## config.mk

```make
export PLATFORM = ihp-sg13g2
export DESIGN_NAME = seg7_scan_decoder
export DESIGN_NICKNAME = d
export VERILOG_FILES = /design/src/rtl/seg7_pkg.sv /design/src/rtl/seg7_pattern_decode.sv /design/src/rtl/seg7_scan_decoder.sv
export SDC_FILE = /design/constraint.sdc
export NUM_CORES = 1
export LEC_CHECK = 0
export BUFFER_PORTS_ARGS = -buffer_cell sg13g2_buf_2
export CAP_MARGIN = 20
export CORE_UTILIZATION = 60
export CTS_CLUSTER_SIZE = 7
export DETAILED_ROUTE_END_ITERATION = 16
export PLACE_DENSITY = 0.82
export SLEW_MARGIN = 10
export SYNTH_ARGS = -nofsm -noshare
export SYNTH_HDL_FRONTEND = slang
export SYNTH_SLANG_ARGS = --single-unit
```

## constraint.sdc

```tcl
create_clock -name mclk -period 2.7 [get_ports mclk]
set_clock_uncertainty 0.1 [all_clocks]
set_input_delay 0.135 -clock mclk [delete_from_list [all_inputs] [get_ports mclk]]
set_output_delay 0.135 -clock mclk [all_outputs]
set_load 0.05 [all_outputs]
```

## src/rtl/seg7_pkg.sv

```systemverilog
// Shared seven-segment definitions: segment glyphs, anode one-hot codes, scan FSM states.
// Latency: n/a (constants, types and a pure function only).
// Backpressure: n/a.
package seg7_pkg;

  // Active-low 7-bit glyphs, bit order g..a.
  localparam logic [6:0] SEG_0 = 7'h40;
  localparam logic [6:0] SEG_1 = 7'h79;
  localparam logic [6:0] SEG_2 = 7'h24;
  localparam logic [6:0] SEG_3 = 7'h30;
  localparam logic [6:0] SEG_4 = 7'h19;
  localparam logic [6:0] SEG_5 = 7'h12;
  localparam logic [6:0] SEG_6 = 7'h02;
  localparam logic [6:0] SEG_7 = 7'h78;
  localparam logic [6:0] SEG_8 = 7'h00;
  localparam logic [6:0] SEG_9 = 7'h10;
  localparam logic [6:0] SEG_A = 7'h08;
  localparam logic [6:0] SEG_B = 7'h03;
  localparam logic [6:0] SEG_C = 7'h46;
  localparam logic [6:0] SEG_D = 7'h21;
  localparam logic [6:0] SEG_E = 7'h06;
  localparam logic [6:0] SEG_F = 7'h0E;

  // Active-low anode codes; exactly one digit enabled, or none.
  localparam logic [3:0] AN_DIG0  = 4'b1110;
  localparam logic [3:0] AN_DIG1  = 4'b1101;
  localparam logic [3:0] AN_DIG2  = 4'b1011;
  localparam logic [3:0] AN_DIG3  = 4'b0111;
  localparam logic [3:0] AN_BLANK = 4'b1111;

  typedef enum logic [1:0] {IDLE, SETTLE, CAPTURE, HOLD} state_t;

  // Nibble to glyph, for the driver side.
  function automatic logic [6:0] seg_encode(input logic [3:0] nib);
    case (nib)
      4'h0: seg_encode = SEG_0;
      4'h1: seg_encode = SEG_1;
      4'h2: seg_encode = SEG_2;
      4'h3: seg_encode = SEG_3;
      4'h4: seg_encode = SEG_4;
      4'h5: seg_encode = SEG_5;
      4'h6: seg_encode = SEG_6;
      4'h7: seg_encode = SEG_7;
      4'h8: seg_encode = SEG_8;
      4'h9: seg_encode = SEG_9;
      4'hA: seg_encode = SEG_A;
      4'hB: seg_encode = SEG_B;
      4'hC: seg_encode = SEG_C;
      4'hD: seg_encode = SEG_D;
      4'hE: seg_encode = SEG_E;
      default: seg_encode = SEG_F;
    endcase
  endfunction

endpackage

```

## src/rtl/seg7_pattern_decode.sv

```systemverilog
// Seven-segment glyph to hex nibble decoder; flags patterns that are not a hex glyph.
// Latency: combinational.
// Backpressure: none.
// Ports: pattern[6:0] active-low g..a in; valid, nibble[3:0] out.
module seg7_pattern_decode
  import seg7_pkg::*;
(
  input  logic [6:0] pattern,
  output logic       valid,
  output logic [3:0] nibble
);

  always_comb begin
    valid  = 1'b1;
    nibble = 4'h0;
    case (pattern)
      SEG_0: nibble = 4'h0;
      SEG_1: nibble = 4'h1;
      SEG_2: nibble = 4'h2;
      SEG_3: nibble = 4'h3;
      SEG_4: nibble = 4'h4;
      SEG_5: nibble = 4'h5;
      SEG_6: nibble = 4'h6;
      SEG_7: nibble = 4'h7;
      SEG_8: nibble = 4'h8;
      SEG_9: nibble = 4'h9;
      SEG_A: nibble = 4'hA;
      SEG_B: nibble = 4'hB;
      SEG_C: nibble = 4'hC;
      SEG_D: nibble = 4'hD;
      SEG_E: nibble = 4'hE;
      SEG_F: nibble = 4'hF;
      default: valid = 1'b0;
    endcase
  end

endmodule

```

## src/rtl/seg7_scan_decoder.sv

```systemverilog
// Sniffs a scanned 4-digit seven-segment display and rebuilds the shown hex value and dps.
// Latency: 2 sync cycles + SETTLE_CYCLES-1 to capture a digit; frame pulses the cycle after all 4 seen.
// Backpressure: none; passive monitor, frames are presented as one-cycle pulses.
// Ports: mclk, rst (sync, high); an_n[3:0], seg_n[7:0] async in;
//        value[15:0], dp[3:0], frame_valid, seg_err, an_err, stale out.
module seg7_scan_decoder
  import seg7_pkg::*;
#(
  parameter int SETTLE_CYCLES  = 16,
  parameter int TIMEOUT_CYCLES = 1000000
) (
  input  logic        mclk,
  input  logic        rst,
  input  logic [3:0]  an_n,
  input  logic [7:0]  seg_n,
  output logic [15:0] value,
  output logic [3:0]  dp,
  output logic        frame_valid,
  output logic        seg_err,
  output logic        an_err,
  output logic        stale
);

  // Extra headroom so cnt+1 never wraps, even with SETTLE_CYCLES = 1.
  localparam int CW = $clog2(SETTLE_CYCLES + 2);
  localparam int TW = $clog2(TIMEOUT_CYCLES + 1);
  localparam logic [CW-1:0] SETTLE_TGT  = CW'(SETTLE_CYCLES);
  localparam logic [TW-1:0] TIMEOUT_TGT = TW'(TIMEOUT_CYCLES);

  logic [3:0]  an_m, an_s;
  logic [7:0]  seg_m, seg_s;
  logic [11:0] cur, prev, held;
  logic        stable, changed;
  logic        an_legal, an_multi;
  logic [1:0]  an_dig, cap_dig;
  state_t      state, state_nxt;
  logic [CW-1:0] cnt, cnt_plus;
  logic        cnt_load, cnt_inc, held_load, cap_en;
  logic        pat_valid;
  logic [3:0]  pat_nib;
  logic [15:0] shadow_val;
  logic [3:0]  shadow_dp, seen, seen_nxt;
  logic        frame_done;
  logic [TW-1:0] tcnt;

  always_ff @(posedge mclk) begin
    if (rst) begin
      an_m  <= '1;
      an_s  <= '1;
      seg_m <= '1;
      seg_s <= '1;
      prev  <= '1;
    end else begin
      an_m  <= an_n;
      an_s  <= an_m;
      seg_m <= seg_n;
      seg_s <= seg_m;
      prev  <= cur;
    end
  end

  assign cur      = {an_s, seg_s};
  assign stable   = (cur == prev);
  // HOLD compares against the captured sample, not last cycle, so a change
  // landing on the CAPTURE cycle itself is still noticed.
  assign changed  = (cur != held);
  assign cnt_plus = cnt + CW'(1);

  always_comb begin
    an_legal = 1'b1;
    an_dig   = 2'd0;
    case (an_s)
      AN_DIG0: an_dig = 2'd0;
      AN_DIG1: an_dig = 2'd1;
      AN_DIG2: an_dig = 2'd2;
      AN_DIG3: an_dig = 2'd3;
      default: an_legal = 1'b0;
    endcase
  end

  assign an_multi = !an_legal && (an_s != AN_BLANK);

  // FSM: state register
  always_ff @(posedge mclk) begin
    if (rst) state <= IDLE;
    else     state <= state_nxt;
  end

  // FSM: next state
  always_comb begin
    state_nxt = state;
    case (state)
      IDLE:    if (an_legal) state_nxt = SETTLE;
      SETTLE: begin
        if (stable) begin
          if (cnt_plus >= SETTLE_TGT) state_nxt = CAPTURE;
        end else if (!an_legal) begin
          state_nxt = IDLE;
        end
      end
      CAPTURE: state_nxt = HOLD;
      HOLD:    if (changed) state_nxt = an_legal ? SETTLE : IDLE;
      default: state_nxt = IDLE;
    endcase
  end

  // FSM: outputs
  always_comb begin
    cnt_load  = 1'b0;
    cnt_inc   = 1'b0;
    held_load = 1'b0;
    cap_en    = 1'b0;
    case (state)
      IDLE:    cnt_load = an_legal;
      SETTLE: begin
        cnt_inc   = stable;
        cnt_load  = !stable && an_legal;
        held_load = stable && (cnt_plus >= SETTLE_TGT);
      end
      CAPTURE: cap_en = 1'b1;
      HOLD:    cnt_load = changed && an_legal;
      default: ;
    endcase
  end

  seg7_pattern_decode u_decode (
    .pattern (held[6:0]),
    .valid   (pat_valid),
    .nibble  (pat_nib)
  );

  // Completed frame clears seen, but a digit captured on the same edge survives.
  assign frame_done = (seen == 4'b1111);
  always_comb begin
    seen_nxt = frame_done ? 4'b0000 : seen;
    if (cap_en && pat_valid) seen_nxt = seen_nxt | (4'b0001 << cap_dig);
  end

  always_ff @(posedge mclk) begin
    if (rst) begin
      cnt         <= '0;
      held        <= '1;
      cap_dig     <= 2'd0;
      shadow_val  <= '0;
      shadow_dp   <= '0;
      seen        <= '0;
      value       <= '0;
      dp          <= '0;
      frame_valid <= 1'b0;
      seg_err     <= 1'b0;
      an_err      <= 1'b0;
      tcnt        <= '0;
    end else begin
      if (cnt_load)     cnt <= CW'(1);
      else if (cnt_inc) cnt <= cnt_plus;

      if (held_load) begin
        held    <= cur;
        cap_dig <= an_dig;
      end

      if (cap_en && pat_valid) begin
        shadow_val[{cap_dig, 2'b00} +: 4] <= pat_nib;
        shadow_dp[cap_dig]                <= ~held[7];
      end

      seen        <= seen_nxt;
      frame_valid <= frame_done;
      if (frame_done) begin
        value <= shadow_val;
        dp    <= shadow_dp;
      end

      if (cap_en && !pat_valid) seg_err <= 1'b1;
      if (an_multi)             an_err  <= 1'b1;

      if (frame_valid)               tcnt <= '0;
      else if (tcnt != TIMEOUT_TGT)  tcnt <= tcnt + TW'(1);
    end
  end

  assign stale = (tcnt == TIMEOUT_TGT);

endmodule

```

# ---- Word-level counts from Yosys, hierarchy flattened
# Cells that the tools add are included.
dict set report op_classes {
  n_lt_le_gt_ge 3
  eq_ne 32
  shift 3
  bitwise_logic 2
  n_mux 23
  add_sub_neg 3
  n_reduce_logical 18
}
# operator n
set op_table {}
lappend op_table {{case mux 4 bit (15 select lines)} 1}
lappend op_table {{== test 7 bit (second input constant)} 4}
lappend op_table {{== test 7 x 5 -> 1 bit (second input constant)} 3}
lappend op_table {{== test 7 x 6 -> 1 bit (second input constant)} 3}
lappend op_table {{adder 20 x 1 -> 20 bit (second input constant)} 1}
lappend op_table {{== test 20 bit (second input constant)} 1}
lappend op_table {{!= test 20 bit (second input constant)} 1}
lappend op_table {{bitwise mux 16 bit} 1}
lappend op_table {{== test 4 bit (second input constant)} 4}
lappend op_table {{OR reduction 16 bit} 1}
lappend op_table {{variable shift 4 x 6 -> 16 bit (first input constant)} 1}
lappend op_table {{indexed part select 4 x 6 -> 16 bit} 1}
lappend op_table {{== test 7 x 2 -> 1 bit (second input constant)} 2}
lappend op_table {{== test 7 x 4 -> 1 bit (second input constant)} 2}
lappend op_table {{== test 12 bit} 1}
lappend op_table {{!= test 12 bit} 1}
lappend op_table {{two-way mux 2 bit} 5}
lappend op_table {{two-way mux 1 bit} 9}
lappend op_table {{two-way mux 4 bit} 2}
lappend op_table {{case mux 2 bit (4 select lines)} 1}
lappend op_table {{== test 7 x 3 -> 1 bit (second input constant)} 1}
lappend op_table {{logical AND 1 bit} 7}
lappend op_table {{logical NOT 7 bit} 1}
lappend op_table {{!= test 3 bit (second input constant)} 2}
lappend op_table {{other kinds (23)} 28}
dict set report word_totals {
  in_bits 14
  elab_cells 103
  regBits 124
}

# ---- Logic depth before layout (Yosys ltp)
# Gate-level depths: netlist (run 1).
dict set report depth {
  depth_word 6
  depth_mapped 9
  ltp_nobuf 6
}

# ---- Hierarchy
# A second synthesis (run 1) with hierarchy kept.
dict set report hier_totals {
  cells_unflattened 590
  area_unflattened_um2 10732.1
}
# mod instances cells_per_inst area_per_inst_um2
set modules_own_cells {}
lappend modules_own_cells {seg7_scan_decoder 1 526 9966.5}
lappend modules_own_cells {seg7_pattern_decode 1 64 765.6}

# ---- Worst setup path before layout (run 1)
# OpenSTA, ideal clock, no wires.
dict set report synth_timing {
  kind {reg2reg}
  from {reg tcnt[0]}
  to {reg tcnt[0]}
  path_buffers 1
  stages_incl_launch_ff 6
  setup_slack_ps 1107
  arrival_time_ps 1336
  synth_period_minus_slack_ps 1593
  cell_sequence {dfrbpq_1 > buf_8 > nor4_1 > nand2_1 > nor4_1 > nor3_1}
}
dict set report synth_via {
  elab_chain_len 1
}
# item line_no
set synth_rtl {}
lappend synth_rtl {{from (decl)} seg7_scan_decoder.sv:44} ;# logic [TW-1:0] tcnt;
lappend synth_rtl {{from (signal assigned)} seg7_scan_decoder.sv:178} ;# else if (tcnt != TIMEOUT_TGT) tcnt <= tcnt + TW'(1);
lappend synth_rtl {{adder 20 x 1 -> 20 bit / != test 20 bit (equally long branches)} seg7_scan_decoder.sv:178}
# Parallel ways exist; a longest one is shown, timed or not.
# A chain may end at the register's enable or synchronous reset.

# ---- Final worst setup path (run 1)
dict set report layout_timing {
  from {reg held[1]}
  to {reg shadow_val[14]}
}
dict set report layout_via {
  elab_chain_len 4
}
# item line_no
set layout_rtl {}
lappend layout_rtl {{from (decl)} seg7_scan_decoder.sv:32} ;# logic [11:0] cur, prev, held;
lappend layout_rtl {{from (signal assigned)} seg7_scan_decoder.sv:158} ;# held <= cur;
lappend layout_rtl {{== test 7 x 4 -> 1 bit, or another cell as far along} seg7_pattern_decode.sv:16} ;# case (pattern)
lappend layout_rtl {{case mux 4 bit (15 select lines) / OR reduction 16 bit (equally long branches)} --}
lappend layout_rtl {{indexed part select 4 x 6 -> 16 bit / two-way mux 1 bit (equally long branches)} {seg7_scan_decoder.sv:163, seg7_pattern_decode.sv:16}}
lappend layout_rtl {{bitwise mux 16 bit / logical AND 1 bit (equally long branches)} {seg7_scan_decoder.sv:163, seg7_scan_decoder.sv:162}}
lappend layout_rtl {{to (signal, indexed assignment)} seg7_scan_decoder.sv:163} ;# shadow_val[{cap_dig, 2'b00} +: 4] <= pat_nib;
lappend layout_rtl {{to (decl)} seg7_scan_decoder.sv:41} ;# logic [15:0] shadow_val;
# Parallel ways exist; a longest one is shown, timed or not.

==> metrics, run 1 <==
status=finished, violations left; failing checks=fanout limit; CORE AREA=between 0.015 and 0.02 sq mm; FILL cells=between 700 and 800; Clock Latency Late Sink=around 0.42 ns; min-delay worst type=in2reg; Startpoint Class=flop; syn avg cell area=~18 sq um; pwr dens=307 mW/mm^2; gr ovfl total=0; Final Total Pwr=3.96 mW; DR pass1 iterations=4; H-tree levels=5; worst path required time=2.89 ns; die area=approximately 0.028 sq mm; pin count of the biggest net entering global routing=17; Root Driver=buf_4; fin util=roughly three quarters; Metal3 routed WL=approximately 6500 um; Ports=38; placed cell count=between 700 and 800; max-cap violation count=0; sequential area share after synthesis=a little under three fifths; synth-to-layout area growth=20.3%; vias in the first global route=~4500; # resized after CTS=0; WL Metal2=between 9000 and 10000 um; Starting Density=60.8%; Relative slew margins=between 60% and 70%; fin nets=831; vias post-DR=approximately 4500; clk sinks=approximately 120; worst-margin pin slew=0.761 ns; Max Slew Vio Count=0; fin crit share=73.3%; Die Y=approximately 170 um; postcts setup bufs=0; Cell Area, Synth=approximately 0.011 sq mm; Routed WL=around 17000 um; CP Class=reg2reg; crit path time final=1.98 ns; Rows=35; crit path max fanout=8; Worst EP arrival=2.17 ns; worst hold slack=~0.14 ns; TAP cells=0; CTS Hold Bufs=13; first-pass GRT wire length=~28000 um; max-fanout violation count=1; via/cell ratio=between 5 and 6; Setup WS post-layout=just over 0.7 ns; drc violations=0; clock buffer depth=3; commonest cells after routing, fill and taps aside=dfrbpq_1, tiehi, nand2_1; post-DR wirelength/cell=a little over 20 um; layout cell share with drive strength beyond 1=a little over a tenth; Synth Instances=between 500 and 600; worst vdd ir=slightly above 0.005 V; post-placement setup slack=between 0.7 and 0.8 ns; Metal4 WL post-DR=around 720 um; Hold Fails Final Rpt=0; CTS buffer count=between 40 and 50; R2R setup slack=approximately 0.72 ns; Static Leak=around 380 nW; # port buffers=37; CTS tree=done; Tot GR Track Use=~8.3%; dpl hpwl=between 10000 and 15000 um; Crit. End Element=flop; Netlist cell types=32; Setup-failing EPs final=0; Detail Route Antenna Nets=0; initial antenna violation count=0; Post-Layout Cell Count=~820; Synth Register Bits=124; clock-pin slew on the worst setup and hold paths=about 0.040 ns; area after detailed placement=0.0118 sq mm; Setup TNS=0 ns; Initial DRC Count=between 150 and 200; GPL Wtd Cong=0.470; diode count=0; Fmax=slightly above 500 MHz; RSZ-0062 raised after global routing=false; Die X=about 170 um; design area=around 0.013 sq mm; Yosys warning count=1
## worst max-delay path, stage by stage (launching register included)
cell      delay, ns
dfrbpq_1       0.21
buf_1          0.15
buf_1          0.18
nor2b_1        0.08
mux2_1         0.12
a221oi_1       0.18
nand4_1        0.34
nand4_1        0.29
mux2_1         0.21
## power breakdown
part / switching (mW) / internal (mW)
combinational: 0.0694 / 0.0481
sequential: 0.0143 / 2.43
clock: 0.515 / 0.882
## area by class of cell
type,count,area [sq um],share of cell area [%]
timing repair buffer,90,838,6.49
multi-input combinational,399,4060,31.5
clock inverter,4,21.8,0.169
inverter,29,158,1.22
tie,124,900,6.97
clock buffer,49,856,6.63
sequential,124,6070,47.0
## logic make-up after synthesis
family          share of synthesized area, %
other cells                           0.0676
compound gates                          6.56
mux                                     3.55
flops                                   56.6
buf+inv                                 5.45
xor+xnor                                6.76
simple gates                            21.0
## layer usage
layer	GRT usage [%]	share of wire (%)	up-vias
Metal2	23.0	57	1961
Metal5	0	0	-
Metal3	11.4	39	142
Metal1	-	-	2394
Metal4	0.128	4.3	0
## state kept, by name, summed over array words and instances (netlist names), 2 cells and up
signal / count
an_s: 4
value: 16
prev: 12
an_m: 4
shadow_dp: 4
tcnt: 20
dp: 4
seen: 4
cap_dig: 2
seg_s: 8
shadow_val: 16
seg_m: 8
state: 2
held: 12
cnt: 5
## cells in the mapped netlist
| library cell | instances | share of area [%] |
|---|---|---|
| dfrbpq_1 | 124 | 57 |
| nand2_1 | 57 | 3.9 |
| a21oi_1 | 49 | 4.1 |
| nor2_1 | 46 | 3.1 |
| xor2_1 | 34 | 4.6 |
| inv_1 | 29 | 1.5 |
| nor2b_1 | 28 | 2.4 |
| or2_1 | 28 | 2.4 |
| buf_1 | 24 | 1.6 |
| mux2_1 | 21 | 3.6 |
| nor3_1 | 21 | 1.8 |
| nand4_1 | 18 | 1.8 |
| xnor2_1 | 16 | 2.2 |
| nor4_1 | 15 | 1.5 |
| o21ai_1 | 15 | 1.3 |
| and2_1 | 11 | 0.93 |
| buf_2 | 11 | 0.93 |
| nand3_1 | 11 | 0.93 |
| and4_1 | 5 | 0.68 |
| nand2b_1 | 5 | 0.42 |
| a21o_1 | 4 | 0.47 |
| a22oi_1 | 4 | 0.40 |
| buf_4 | 4 | 0.54 |
| buf_8 | 4 | 0.88 |
| a221oi_1 | 2 | 0.27 |
| and3_1 | 2 | 0.24 |
| nand3b_1 | 2 | 0.24 |
| or3_1 | 2 | 0.24 |
| nor3_2 | 1 | 0.15 |
| nor4_2 | 1 | 0.20 |
| or4_1 | 1 | 0.14 |
| tiehi | 1 | 0.068 |
## worst paths after layout
check             startpoint        endpoint  depth (start not counted)
hold reg to reg     seg_m[3]        seg_s[3]                          1
setup reg to reg     held[1]  shadow_val[14]                          8
hold / removal       an_n[0]         an_m[0]                          3
setup / recovery     held[1]  shadow_val[14]                          8
Note: power is estimated with default switching activity, not from simulation.
==> run 2, diff against run 1 <==
--- a/config.mk
+++ b/config.mk
@@ -5,12 +5,13 @@
 export SDC_FILE = /design/constraint.sdc
 export NUM_CORES = 1
 export LEC_CHECK = 0
+export ABC_AREA = 1
 export BUFFER_PORTS_ARGS = -buffer_cell sg13g2_buf_2
 export CAP_MARGIN = 20
-export CORE_UTILIZATION = 60
+export CORE_UTILIZATION = 53
 export CTS_CLUSTER_SIZE = 7
 export DETAILED_ROUTE_END_ITERATION = 16
-export PLACE_DENSITY = 0.82
+export PLACE_DENSITY = 0.77
 export SLEW_MARGIN = 10
 export SYNTH_ARGS = -nofsm -noshare
 export SYNTH_HDL_FRONTEND = slang
==> constraint.sdc (replaced) <==
create_clock -name mclk -period 1.7 [get_ports mclk]
set_clock_uncertainty 0.1 [all_clocks]
set_input_delay 0.085 -clock mclk [delete_from_list [all_inputs] [get_ports mclk]]
set_output_delay 0.085 -clock mclk [all_outputs]
set_load 0.05 [all_outputs]
==> metrics, run 2 <==
status=finished, violations left; sequential area share after synthesis=between 60% and 70%; clock buffer depth=3; clock-pin slew on the worst setup and hold paths=0.04 ns; post-placement setup slack=-0.0785 ns; syn avg cell area=about 17 sq um; Worst Hold Path EP=frame_valid; area after detailed placement=~0.012 sq mm; Hold Fails Final Rpt=0; Yosys warning count=1; clk sinks=between 100 and 150; vias post-DR=about 4600; top post-synthesis cells by area=dfrbpq_1, a21oi_1, o21ai_1; Setup WS post-layout=-0.0155 ns; R2R cell count=12; R2R Path End=tcnt[19]; commonest non-fill, non-tap cell in the layout=tiehi; Final Total Pwr=around 6.4 mW; crit path max fanout=5; Post-synth top cells=dfrbpq_1, inv_1, a21oi_1; CTS buffer count=49; FF-to-FF Start=tcnt[1]; max-cap violation count=0; commonest cells after routing, fill and taps aside=tiehi, dfrbpq_1, inv_1; Detail Route Antenna Nets=0; pin count of the biggest net entering global routing=17; design area=roughly 0.013 sq mm; WHS Path Cells=3; fin nets=880; Relative slew margins=a little under nine tenths; # port buffers=37; Clock Latency Late Sink=roughly 0.43 ns; gr ovfl total=0; Fmax=583 MHz; Die Y=between 150 and 200 um; worst path required time=around 1.9 ns; failing checks=fanout limit, setup timing; Setup-failing EPs final=3; Routed WL=16900 um; CORE AREA=about 0.019 sq mm; die area=0.0300 sq mm; Worst EP arrival=1.93 ns; vias in the first global route=between 4000 and 5000; initial antenna violation count=0; fin crit share=101%; dpl hpwl=between 10000 and 15000 um; Starting Density=a little over half; Root Driver=buf_4; Post-Layout Cell Count=between 800 and 900; RSZ-0062 raised after global routing=true; Max Slew Vio Count=0; Static Leak=between 400 and 500 nW; worst hold slack=around 0.078 ns; pwr dens=just under 500 mW/mm^2; Tot GR Track Use=7.57%; TAP cells=0; Cell Area, Synth=0.0101 sq mm; layout cell share with drive strength beyond 1=between 15 and 20%; Biggest register=tcnt; Synth area leader=dfrbpq_1; first-pass GRT wire length=27100 um; DR pass1 iterations=4; Crit. End Element=flop; fin util=a little under 70%; placed cell count=between 700 and 800; post-DR wirelength/cell=between 15 and 20 um; Ports=38; synth-to-layout area growth=28.9%; CP Class=reg2reg; Initial DRC Count=between 200 and 300; Synth Instances=approximately 590; hold_sp=rst; max-fanout violation count=1; drc violations=0; Die X=~170 um; crit path time final=between 1.5 and 2 ns; Synth Register Bits=~120; worst-margin pin slew=roughly 0.35 ns; Top FF cell, synth=dfrbpq_1; Rows=36; Startpoint Class=flop; CTS tree=done; Synth top area share=60.1%; diode count=0; GPL Wtd Cong=roughly 0.5; worst vdd ir=about 0.011 V; Setup TNS=-0.0232 ns; via/cell ratio=5.25; R2R setup slack=-0.02 ns; Netlist cell types=32; top-count cell post-synth=dfrbpq_1; H-tree levels=5; largest registers=tcnt: 20 flops, shadow_val: 16 flops, value: 16 flops; number of flip-flops in the largest register=20; min-delay worst type=in2reg
## run 2: final cells by class
| cell class | instances | area [sq um] |
|---|---|---|
| clock buffers | 49 | 856 |
| clock inverters | 4 | 21.8 |
| fillers | 871 | 5720 |
| inverters | 77 | 439 |
| multi-input cells | 363 | 3530 |
| flip-flops and latches | 124 | 6090 |
| tie cells | 124 | 900 |
| repair buffers | 127 | 1190 |
## run 2: metal layers
metal	track usage (%)	vias up	wire length, um
Metal1	-	2477	-
Metal2	20.3	1982	9680
Metal3	11.1	94	6670
Metal4	0.0599	2	574
Metal5	0	-	3
## run 2: power breakdown
group / internal, mW / switching [mW] / total, mW
Sequential: 3.89 / 0.0267 / 3.92
Combinational: 0.106 / 0.160 / 0.266
Clock: 1.40 / 0.817 / 2.22
## run 2: worst max-delay path, cell delays in order, from the launching register on
cell and delay [ns]:
dfrbpq_2 0.20, nand2_2 0.06, nor2_2 0.06, nand4_1 0.15, nor3_2 0.13, nand3_1 0.16
nor3_2 0.13, nand3_1 0.14, nor3_2 0.20, buf_1 0.11, nand3_1 0.06, nand2_1 0.05
nor2b_2 0.03
## run 2: how the worst max path moves through the flow
| stage | start | endpoint | slack (ns) |
|---|---|---|---|
| floorplan | tcnt[0] | tcnt[18] | 0.08 |
| global placement | held[5] | shadow_val[11] | 0.07 |
| detailed placement | held[5] | shadow_val[11] | -0.08 |
| CTS | held[3] | shadow_val[8] | 0.006 |
| global route | tcnt[1] | tcnt[17] | -0.11 |
| finish | tcnt[1] | tcnt[19] | -0.02 |
## run 2: cells by family after synthesis
logic type / count (synthesis) / share of synthesized area [%]
simple gates: 228 / 20.2
xor+xnor: 23 / 3.30
compound gates: 112 / 10.2
other cells: 1 / 0.0718
buf+inv: 105 / 6.17
flops: 124 / 60.1
## run 2: timing repair
action                                 CTS  global route
resized for setup                        3            34
setup endpoints to repair                5            41
hold buffers                            13             0
pin swaps                                1            19
endpoints found under the hold margin   29             0
setup buffers                            2            21
